<file path="config.mk">
export PLATFORM = ihp-sg13g2
export DESIGN_NAME = tt_sweeper_flat
export DESIGN_NICKNAME = d
export VERILOG_FILES = /design/src/rtl/tt_sweeper_if.sv /design/src/rtl/tt_sweeper.sv /design/src/flat_wrapper.sv
export SDC_FILE = /design/constraint.sdc
export NUM_CORES = 1
export LEC_CHECK = 0
export BUFFER_PORTS_ARGS = -buffer_cell sg13g2_buf_2
export CAP_MARGIN = 20
export CORE_ASPECT_RATIO = 2
export CORE_MARGIN = 17
export CORE_UTILIZATION = 51
export CTS_BUF_LIST = sg13g2_buf_16
export DETAILED_ROUTE_END_ITERATION = 12
export PLACE_DENSITY = 0.78
export SYNTH_ARGS = -nofsm -noshare
export SYNTH_HDL_FRONTEND = slang
export SYNTH_SLANG_ARGS = --single-unit
</file>
<file path="constraint.sdc">
create_clock -name clk -period 1.35 [get_ports clk]
set_clock_uncertainty 0.2 [all_clocks]
set_input_delay 0.27 -clock clk [delete_from_list [all_inputs] [get_ports clk]]
set_output_delay 0.27 -clock clk [all_outputs]
set_load 0.01 [all_outputs]
</file>
<file path="src/rtl/tt_sweeper_if.sv">
// Bundle of the sweep request, the FUT probe pair and the truth-table results.
// The tester side is master; the sweeper is slave.
interface tt_sweeper_if #(parameter int NIN = 7);
  localparam int W = 1 << NIN;

  logic           start;
  logic [W-1:0]   exp_tt;
  logic           f_in;
  logic [NIN-1:0] x;
  logic           busy;
  logic           done;
  logic [W-1:0]   tt;
  logic [NIN:0]   ones;
  logic           match;

  modport master (output start, exp_tt, f_in, input x, busy, done, tt, ones, match);
  modport slave  (input start, exp_tt, f_in, output x, busy, done, tt, ones, match);
endinterface

</file>
<file path="src/rtl/tt_sweeper.sv">
// Drives every input vector onto a function-under-test and assembles its
// truth table, minterm count and a compare against an expected table.
//
// state | meaning
// IDLE  | waiting for start; results and x hold
// SWEEP | x steps 0 .. 2^NIN-1, one vector per cycle
// DRAIN | x holds the last vector while LAT samples are still in flight
// DONE  | table complete; match and the done pulse are produced on its edge
module tt_sweeper #(
  parameter int NIN = 7,
  parameter int LAT = 0
) (
  input  logic         clk,
  input  logic         rst_n,
  tt_sweeper_if.slave  bus
);
  localparam int W  = 1 << NIN;
  localparam int DW = (LAT > 1) ? $clog2(LAT) : 1;
  localparam logic [DW-1:0] DRAIN_LOAD = DW'((LAT > 0) ? LAT - 1 : 0);

  typedef enum logic [1:0] {IDLE, SWEEP, DRAIN, DONE} state_t;

  state_t         state, state_n;
  logic [NIN-1:0] x_q;
  logic [W-1:0]   tt_q;
  logic [W-1:0]   exp_q;
  logic [NIN:0]   ones_q;
  logic           done_q;
  logic           match_q;
  logic [DW-1:0]  drain_cnt;
  logic           last_vec;
  logic           samp_v;
  logic [NIN-1:0] samp_idx;

  assign last_vec = (x_q == {NIN{1'b1}});

  // Each vector index travels alongside the FUT pipeline so the sample lands
  // in the right table bit.
  generate
    if (LAT == 0) begin : g_comb
      assign samp_v   = (state == SWEEP);
      assign samp_idx = x_q;
    end else begin : g_pipe
      logic [LAT-1:0] pv;
      logic [NIN-1:0] pidx [LAT];

      always_ff @(posedge clk) begin
        if (!rst_n) begin
          pv <= '0;
          for (int i = 0; i < LAT; i++) pidx[i] <= '0;
        end else begin
          pv[0]   <= (state == SWEEP);
          pidx[0] <= x_q;
          for (int i = 1; i < LAT; i++) begin
            pv[i]   <= pv[i-1];
            pidx[i] <= pidx[i-1];
          end
        end
      end

      assign samp_v   = pv[LAT-1];
      assign samp_idx = pidx[LAT-1];
    end
  endgenerate

  always_comb begin
    state_n = state;
    case (state)
      IDLE:    if (bus.start) state_n = SWEEP;
      SWEEP:   if (last_vec) state_n = (LAT > 0) ? DRAIN : DONE;
      DRAIN:   if (drain_cnt == '0) state_n = DONE;
      DONE:    state_n = IDLE;
      default: state_n = IDLE;
    endcase
  end

  always_ff @(posedge clk) begin
    if (!rst_n) begin
      state     <= IDLE;
      x_q       <= '0;
      tt_q      <= '0;
      exp_q     <= '0;
      ones_q    <= '0;
      done_q    <= 1'b0;
      match_q   <= 1'b0;
      drain_cnt <= '0;
    end else begin
      state  <= state_n;
      done_q <= (state == DONE);
      if (state == IDLE && bus.start) begin
        x_q     <= '0;
        tt_q    <= '0;
        ones_q  <= '0;
        match_q <= 1'b0;
        exp_q   <= bus.exp_tt;
      end else begin
        if (state == SWEEP && !last_vec) x_q <= x_q + 1'b1;
        if (state == SWEEP && last_vec) drain_cnt <= DRAIN_LOAD;
        else if (state == DRAIN) drain_cnt <= drain_cnt - 1'b1;
        if (samp_v) begin
          tt_q[samp_idx] <= bus.f_in;
          if (bus.f_in) ones_q <= ones_q + 1'b1;
        end
        if (state == DONE) match_q <= (tt_q == exp_q);
      end
    end
  end

  // done is registered from DONE, so it trails the final sample by one edge.
  assign bus.x     = x_q;
  assign bus.busy  = (state != IDLE);
  assign bus.done  = done_q;
  assign bus.tt    = tt_q;
  assign bus.ones  = ones_q;
  assign bus.match = match_q;
endmodule

</file>
<file path="src/flat_wrapper.sv">
// flat-port wrapper written by rule: the top's interface ports become plain ports
module tt_sweeper_flat 
#(
  parameter int NIN = 7,
  parameter int LAT = 0
)
  (clk, rst_n, bus_start, bus_exp_tt, bus_f_in, bus_x, bus_busy, bus_done, bus_tt, bus_ones, bus_match);
  tt_sweeper_if #(.NIN(NIN)) bus_i ();
  input  logic clk;
  input  logic rst_n;
  input wire logic [$bits(bus_i.start)-1:0] bus_start;
  input wire logic [$bits(bus_i.exp_tt)-1:0] bus_exp_tt;
  input wire logic [$bits(bus_i.f_in)-1:0] bus_f_in;
  output wire logic [$bits(bus_i.x)-1:0] bus_x;
  output wire logic [$bits(bus_i.busy)-1:0] bus_busy;
  output wire logic [$bits(bus_i.done)-1:0] bus_done;
  output wire logic [$bits(bus_i.tt)-1:0] bus_tt;
  output wire logic [$bits(bus_i.ones)-1:0] bus_ones;
  output wire logic [$bits(bus_i.match)-1:0] bus_match;
  assign bus_i.start = bus_start;
  assign bus_i.exp_tt = bus_exp_tt;
  assign bus_i.f_in = bus_f_in;
  assign bus_x = bus_i.x;
  assign bus_busy = bus_i.busy;
  assign bus_done = bus_i.done;
  assign bus_tt = bus_i.tt;
  assign bus_ones = bus_i.ones;
  assign bus_match = bus_i.match;
  tt_sweeper #(.NIN(NIN), .LAT(LAT)) u_core (.clk(clk), .rst_n(rst_n), .bus(bus_i));
endmodule
</file>
==> run metrics, run 1 <==
final slew viol count=0; Comb pwr share=8.4%; multi-input logic area=10700 um2; layout cell share with drive strength beyond 1=24.9%; Final ANT Viol Nets=0; core area=48800 um2; Pre-antenna DRT Iters=5; Worst Path Buf+Inv=0; Metal2 GRT Util=39.2%; Routed Metal3 length=around 30000 um; dominant synthesized flop cell=dfrbpq_1; fin util=between 70% and 80%; mux share of post-synthesis cell area=9.22%; Final min period=1.57 ns; CP max-delay cell=nand4_1; CTS tree=built; Worst R2R End=u_core.bus.match; Worst path depth=6; CP max FO=3; max-fanout violation count=0; CP Capture Type=register; largest family of logic cells by synthesized area=simple AND/OR/NAND/NOR gates; Max Buffers Root-to-Sink=3; Cells after DPL=2199; Routed WL=79800 um; WS Path Type=register to register; Synth top area share=53.3%; WL/cell=between 30 and 40 um; library cells used by synthesis=32; Critical Path RT=1.29 ns; # IOs=about 280; Nets=around 2400; Die Y=350 um; Tightest Pin Transition=0.265 ns; final hold slack=0.0639 ns; Final setup violation count=around 260; sequential share of power=54.3%; first-pass GRT wire length=around 110000 um; Design Area, Final=approximately 37000 um2; ant diodes=0; HPWL Detailed=a little over 60000 um; Synth area leaders=dfrbpq_1 53%, mux2_1 9.2%, and2_1 5.0%; commonest cells in the netlist=276 x dfrbpq_1, 141 x and2_1, 136 x o21ai_1; Metal2 WL=about 39000 um; Crit path max-delay family=simple AND/OR/NAND/NOR gates; Clock Power Share=between 30% and 40%; pwr dens=577 nW/um2; relative slew slack=89.4%; P_sw=0.00356 W; failing checks=setup timing; Seq/Total Area, Yosys=between 50% and 60%; worst reg2reg setup slack=-0.22 ns; placer congestion estimate=0.575; simple-gate portion of the synthesized area=15.2%; depth of the worst hold-timing path=3; crit share post-route=116%; Tot GR Track Use=between 15 and 20%; Via Count=approximately 14000; clk slew on worst S/H paths=0.03 ns; RSZ-0062 raised after global routing=yes; Max VDD drop=roughly 0.018 V; pin count of the biggest net entering global routing=9; Die X=192 um; Area Overhead vs Synth=44.8%; initial DRC count=1242; Total Die Area=67000 um2; Int Pwr=0.0176 W; post-synthesis xor/xnor area fraction=under 10%; Critical R2R Launch=u_core.exp_q[9]; hold endpoint=u_core.exp_q[88]; Hold Crit Class=primary input to register; Compound-Gate Fraction of Synth Area=10.3%; Fillers=1909; total CTS buffers=between 40 and 50; vias in the first global route=13537; syn_area_per_cell=18.6 um2; Metal4 usage=3.85%; Hold Fails Final Rpt=0; Switching Share=16.8%; hold_sp=bus_exp_tt[88]; CP Cell Sequence=nor2b_1 -> nor4_1 -> nand4_1 -> nor4_2 -> nand4_1 -> o21ai_1; Post-route DRC=0; GRT Metal3 Usage=~21%; Lkg Pwr=1090 nW; final setup margin=-0.218 ns; CP peak stage delay=around 0.24 ns; Placed Area=32700 um2; n_taps=0; non-filler cells, final=2283; grt ovf=0; Sink Count=276; CTS HTree Levels=3; Max Freq=around 640 MHz; CP startpoint=u_core.exp_q[9]; Rows=82; mapped cell area=25400 um2; r2r worst-path depth=6; WL Metal4=10600 um; CTS root buffer=buf_16; YS warnings=1; most common cell in the netlist=dfrbpq_1; Maximum Capacitance Violations=0; register cell area after layout=13500 um2; Via-to-Cell Ratio=approximately 6.2; gr busiest metal=Metal2; largest area contributor in the synthesized netlist=dfrbpq_1; gate count of the mapped netlist=roughly 1400; crit path launch type=register; status=complete, but fails checks; post-synthesis register bit count=276; worst skew pair latency=around 0.27 ns; Critical Path AT=approximately 1.5 ns; Top cell by count, worst path=nand4_1; Initial Util=52.0%; initial antenna violation count=0; Final TNS setup=-22.60 ns; Port Buf Inserts=277
[worst min-delay path, cell delays in order]
cell    delay, ns
buf_2        0.06
mux2_1       0.10
and2_1       0.07
[cell families after synthesis]
logic type,after synthesis
mux,129
buf+inv,143
simple gates,419
flops,276
xor+xnor,116
other cells,1
compound gates,284
[routing by layer]
layer   part of all wire, %  vias up
Metal4                   13       14
Metal2                   49     6513
Metal3                   38     1005
Metal5                 0.13        -
Metal1                    -     6518
[registers in the layout, summed over array words and instances (netlist names)]
name,cells
u_core.exp_q,128
u_core.drain_cnt,1
u_core.bus.match,1
u_core.bus.tt,128
u_core.bus.x,7
u_core.bus.ones,8
u_core.bus.done,1
u_core.state,2
[power groups by stage]
stage / logic, W / registers [W] / clock network (W)
final: 0.00179 / 0.0115 / 0.00791
after floorplan: 0.000791 / 0.0115 / 0
after CTS: 0.00164 / 0.0115 / 0.00785
after global routing: 0.00190 / 0.0115 / 0.00813
after detailed placement: 0.00148 / 0.0116 / 0
after global placement: 0.00145 / 0.0116 / 0
[through the flow]
step | setup WS (ns) | power, W
after floorplan | 0.00485 | 0.0123
after global placement | -0.257 | 0.0130
after detailed placement | -0.350 | 0.0131
after CTS | -0.130 | 0.0210
after global routing | -0.272 | 0.0215
final | -0.218 | 0.0212
[what timing repair did]
action	in CTS	in global routing
gates resized for setup	114	76
hold buffers	0	0
endpoints found under the setup margin	229	261
setup buffers	28	18
pin swaps	147	95
[layout by cell type (no fill, tap or decap), types with 49 or more instances in the layout]
| master | synthesis | final |
|---|---|---|
| buf_2 | 32 | 339 |
| tiehi | 1 | 276 |
| dfrbpq_1 | 276 | 271 |
| buf_1 | 53 | 241 |
| o21ai_1 | 136 | 136 |
| nand3_1 | 135 | 135 |
| mux2_1 | 129 | 129 |
| and2_1 | 141 | 128 |
| a21oi_1 | 133 | 124 |
| buf_8 | 12 | 78 |
| buf_16 | 1 | 77 |
| xnor2_1 | 67 | 67 |
| xor2_1 | 49 | 49 |
[worst max path at each step]
stage	to	slack, ns
final	u_core.bus.match	-0.22
after global routing	u_core.bus.match	-0.27
after CTS	u_core.bus.match	-0.13
after detailed placement	u_core.bus.tt[59]	-0.35
after global placement	u_core.bus.match	-0.26
after floorplan	u_core.bus.tt[63]	0.005
[layout make-up]
type                            count  area share (%)
Clock buffer                       49            6.05
Clock inverter                      1          0.0296
Inverter                           32           0.474
Multi-Input combinational cell    948            29.0
Sequential cell                   276            36.8
Tie cell                          276            5.45
Timing Repair Buffer              701            22.2
(Power assumes the default switching activity.)
==> run 2, diff against run 1 <==
RECOVER_POWER = 100   (was not set)
==> run 2 against run 1 <==
The run still ends with setup timing unresolved. Critical path depth rose by 1. Routed wire length down 0.17%. Hold slack about the same. Worst setup slack improved by 0.0042 ns. Sequential power about the same. First-iteration DRC count fell by 0.56%. Critical path type unchanged. Largest power group unchanged.
==> run metrics, run 2 (synthesized netlist as in run 1, its figures left out) <==
status=complete, but fails checks; failing checks=setup timing; Metal2 WL=38800 um; Lkg Pwr=1080 nW; Critical Path RT=about 1.3 ns; Maximum Capacitance Violations=0; Routed Metal3 length=around 30000 um; Sink Count=~280; CP max FO=3; uppermost layer routed=Metal5; worst skew pair latency=about 0.27 ns; final setup margin=-0.214 ns; Rows=just over 80; CP Capture Type=register; HPWL Detailed=slightly above 60000 um; first-pass GRT wire length=~110000 um; Max Freq=roughly 640 MHz; most common cell after layout, fill and taps aside=buf_1; Post-CTS Hold Buffers=0; Critical Path AT=1.50 ns; grt ovf=0; CTS tree=built; Post-route DRC=0; Pre-antenna DRT Iters=5; layout cell share with drive strength beyond 1=18.6%; non-filler cells, final=around 2300; clk slew on worst S/H paths=0.03 ns; core area=between 40000 and 50000 um2; Routed WL=79600 um; Die Y=roughly 350 um; WL/cell=34.9 um; Max VDD drop=0.0180 V; total power=0.0212 W; initial DRC count=1235; Die X=192 um; relative slew slack=about nine tenths; Tot GR Track Use=around 15%; WS Path Type=register to register; pwr dens=581 nW/um2; vias in the first global route=between 10000 and 15000; pin count of the biggest net entering global routing=9; final slew viol count=0; Final min period=1.56 ns; Area Overhead vs Synth=43.8%; Nets=2411; Final setup violation count=between 200 and 300; crit path launch type=register; n_taps=0; RSZ-0062 raised after global routing=yes; placer congestion estimate=0.575; crit share post-route=116%; Final ANT Viol Nets=0; CTS HTree Levels=3; Max Buffers Root-to-Sink=3; Initial Util=between 50% and 60%; commonest cells after routing, fill and taps aside=385 x buf_1, 276 x tiehi, 272 x dfrbpq_1; Total Die Area=67000 um2; total CTS buffers=44; ant diodes=0; CTS root buffer=buf_16; Cells after DPL=2199; max-fanout violation count=0; Via-to-Cell Ratio=6.13; Hold Crit Class=primary input to register; Via Count=around 14000; initial antenna violation count=0; # IOs=278; WL Metal4=10400 um; Hold Fails Final Rpt=0; Port Buf Inserts=277; Tightest Pin Transition=0.263 ns
[run 2: area by class of cell]
cell class                 instances  area, um2
inverter                          32        174
clock buffer                      49       2220
timing repair buffer             701       7890
sequential                       276      13500
tie                              276       2000
clock inverter                     1       10.9
multi-input combinational        948      10700
fill                            2003      12300
[run 2: timing repair]
item	CTS	global route
resized for setup	114	76
setup buffers	28	18
endpoints found under the setup margin	229	261
pin swaps	147	95
[run 2: path summary, 6_finish.rpt]
kind,endpoint,cells past startpoint,from,slack (ns)
min reg2reg,u_core.drain_cnt,2,u_core.drain_cnt,0.12
max,u_core.bus.match,7,u_core.bus.tt[95],-0.21
max reg2reg,u_core.bus.match,7,u_core.bus.tt[95],-0.21
min,u_core.exp_q[88],3,bus_exp_tt[88],0.06
[run 2: stage by stage]
step | setup slack (ns) | area (um2) | utilization (%) | TNS (ns) | hold WS [ns]
2_1_floorplan | 0.00485 | 27400 | - | 0 | 0.0845
3_3_place_gp | -0.257 | 32700 | 67.0 | -15.60 | 0.100
3_5_place_dp | -0.350 | 32700 | 67.1 | -28.03 | 0.107
4_1_cts | -0.130 | 36100 | 74.0 | -5.95 | 0.0241
5_1_grt | -0.314 | 36500 | 74.8 | -33.94 | 0.0367
6_report | -0.214 | 36500 | 74.8 | -21.80 | 0.0640
[run 2: worst max-delay path: stages (launching register included)]
cell	delay, ns
dfrbpq_1	0.19
buf_1	0.13
nor2b_1	0.08
nor4_1	0.17
nand4_1	0.23
nor4_2	0.16
nand4_1	0.17
o21ai_1	0.10
[run 2: layer usage]
metal   track usage (%)  vias to the layer above
Metal1                -                     6515
Metal4             3.85                       27
Metal5                0                        -
Metal3             20.6                      971
Metal2             39.2                     6491
[run 2: where the power goes]
group,total [W],internal [W],switching [W]
clock,0.00789,0.00528,0.00261
combinational,0.00179,0.000995,0.000792
sequential,0.0115,0.0114,0.000141
==> run 3, diff against run 2 <==
ABC_AREA = 1   (was not set)
==> run 3 against run 2 <==
The run still ends with setup timing unresolved. Cell area rose by 14%. Cell count up 26%. Global-route usage up 1.7 points. Clock power is 3.2% higher. Maximum frequency fell by 7.5%. Via count increased by 38%. Worst setup slack got worse by 0.13 ns. Routed wire length up 37%. Critical endpoint is now u_core.bus.tt[110]. Largest power group unchanged.
==> run metrics, run 3 <==
Post-route DRC=0; YS warnings=1; depth of the worst hold-timing path=3; Port Buf Inserts=277; Final min period=about 1.7 ns; initial DRC count=about 2400; Sink Count=276; total power=0.0222 W; Fillers=1323; CTS tree=built; RSZ-0062 raised after global routing=yes; Initial Util=51.9%; Synth area leaders=dfrbpq_1 54%, a21oi_1 9.7%, nor2_1 9.0%; CTS root buffer=buf_16; WS Path Type=register to register; Worst R2R End=u_core.bus.tt[110]; Synth top area share=between 50% and 60%; post-synthesis register bit count=276; multi-input logic area=11100 um2; crit share post-route=125%; commonest cells in the netlist=312 x nor2_1, 276 x dfrbpq_1, 269 x a21oi_1; Maximum Capacitance Violations=0; n_taps=0; Pre-antenna DRT Iters=7; final slew viol count=0; Tot GR Track Use=17.1%; Final setup violation count=270; Max Freq=591 MHz; Hold Crit Class=primary input to register; # IOs=278; most common cell after layout, fill and taps aside=buf_1; first-pass GRT wire length=125000 um; hold endpoint=u_core.exp_q[0]; Lkg Pwr=906 nW; HPWL Detailed=63700 um; gate count of the mapped netlist=1692; syn_area_per_cell=14.9 um2; vias in the first global route=around 16000; relative slew slack=87.4%; CP max FO=8; final setup margin=-0.341 ns; Die X=191 um; Max Buffers Root-to-Sink=3; register cell area after layout=between 10000 and 15000 um2; Die Y=348 um; WL/cell=37.9 um; pwr dens=533 nW/um2; library cells used by synthesis=26; ant diodes=0; Via-to-Cell Ratio=6.69; total CTS buffers=between 40 and 50; placer congestion estimate=just over 0.6; commonest cells after routing, fill and taps aside=419 x buf_1, 320 x buf_2, 276 x tiehi; clk slew on worst S/H paths=approximately 0.030 ns; worst reg2reg setup slack=-0.34 ns; Area Overhead vs Synth=65.2%; Place WS=-0.280 ns; layout cell share with drive strength beyond 1=around 30%; dominant synthesized flop cell=dfrbpq_1; Total Die Area=66500 um2; Hold Fails Final Rpt=0; Critical Path AT=1.57 ns; Routed WL=109000 um; CP Capture Type=register; Max VDD drop=0.00941 V; initial antenna violation count=0; failing checks=setup timing; mapped cell area=25200 um2; Seq/Total Area, Yosys=53.7%; crit path launch type=register; worst skew pair latency=approximately 0.28 ns; pin count of the biggest net entering global routing=9; status=complete, but fails checks; most common cell in the netlist=nor2_1; largest area contributor in the synthesized netlist=dfrbpq_1; r2r worst-path depth=11; CTS HTree Levels=3; Critical Path RT=1.23 ns; Nets=3014; Rows=82; Tightest Pin Transition=0.316 ns; Critical R2R Launch=u_core.state[1]; hold_sp=bus_exp_tt[0]; max-fanout violation count=0; Final ANT Viol Nets=0; Via Count=19310; core area=48500 um2; grt ovf=0
[run 3: changes by cell type after synthesis, moves of 68 or more]
cell / change
nor3_1: +99
mux2_1: -129
nor2_1: +286
nand3_1: -128
and2_1: -141
a21oi_1: +136
inv_1: +173
nand2_1: +68
o21ai_1: +86
[run 3: worst max-delay path by stage]
| stage | startpoint | end | slack (ns) | cells past startpoint |
|---|---|---|---|---|
| 2_1_floorplan | bus_f_in | u_core.bus.ones[7] | 0.007 | 11 |
| 3_3_place_gp | u_core.bus.tt[31] | u_core.bus.match | -0.23 | 12 |
| 3_5_place_dp | u_core.bus.tt[84] | u_core.bus.match | -0.28 | 12 |
| 4_1_cts | u_core.state[1] | u_core.bus.tt[38] | -0.10 | 11 |
| 5_1_grt | u_core.state[1] | u_core.bus.tt[110] | -0.38 | 11 |
| 6_report | u_core.state[1] | u_core.bus.tt[110] | -0.34 | 11 |
[run 3: power by group]
group | total [W] | internal [W] | switching (W)
sequential | 0.0116 | 0.0114 | 0.000141
combinational | 0.00245 | 0.00112 | 0.00133
clock | 0.00814 | 0.00529 | 0.00285
total | 0.0222 | 0.0178 | 0.00433
[run 3: cell families (layout without fill, tap and decap cells)]
logic type / Yosys count / count (layout) / synth area share (%)
and+or+nand+nor: 568 / 568 / 17.9
AOI/OAI and AO/OA: 501 / 501 / 18.2
buffers and inverters: 302 / 1221 / 7.65
DFF: 276 / 276 / 53.7
xor gates and xnor gates: 44 / 44 / 2.54
other: 1 / 276 / 0.0288
[run 3: what timing repair did]
action,CTS,global route
pin swaps,75,111
hold endpoints to repair,70,1
setup buffers,57,54
hold buffers,70,1
setup endpoints to repair,262,252
gates resized for setup,259,325
[run 3: metal layers]
metal	wire [um]	GRT usage (%)	vias up	share of wire (%)
Metal1	-	-	7877	-
Metal2	46800	44.6	9127	43
Metal3	38400	22.1	2218	35
Metal4	23900	4.38	88	22
Metal5	379	0	-	0.35
[run 3: layout make-up]
type,count,area share [%]
timing repair buffer,956,27.4
clock buffer,49,5.35
multi-input combinational,1113,26.6
tie,276,4.82
inverter,215,3.19
sequential,276,32.6
clock inverter,1,0.0262
[run 3: stage by stage]
stage	instance area (um2)	cells	hold slack, ns	utilization, %	TNS, ns
5_1_grt	41600	2886	-0.00511	85.7	-45.41
4_1_cts	39100	2855	0.0000476	80.5	-3.17
2_1_floorplan	27200	1967	0.0706	-	0
6_report	41600	2886	0.0297	85.7	-33.20
3_3_place_gp	33600	2684	0.0836	69.3	-14.73
3_5_place_dp	33600	2685	0.0930	69.3	-24.33
[run 3: critical path: stages, from the launching register on]
cell	delay [ns]
dfrbpq_2	0.20
buf_8	0.08
buf_1	0.07
nor2_2	0.04
nand2_2	0.07
buf_2	0.10
nand2_2	0.10
buf_8	0.11
buf_8	0.09
buf_16	0.09
buf_8	0.08
nor3_1	0.25
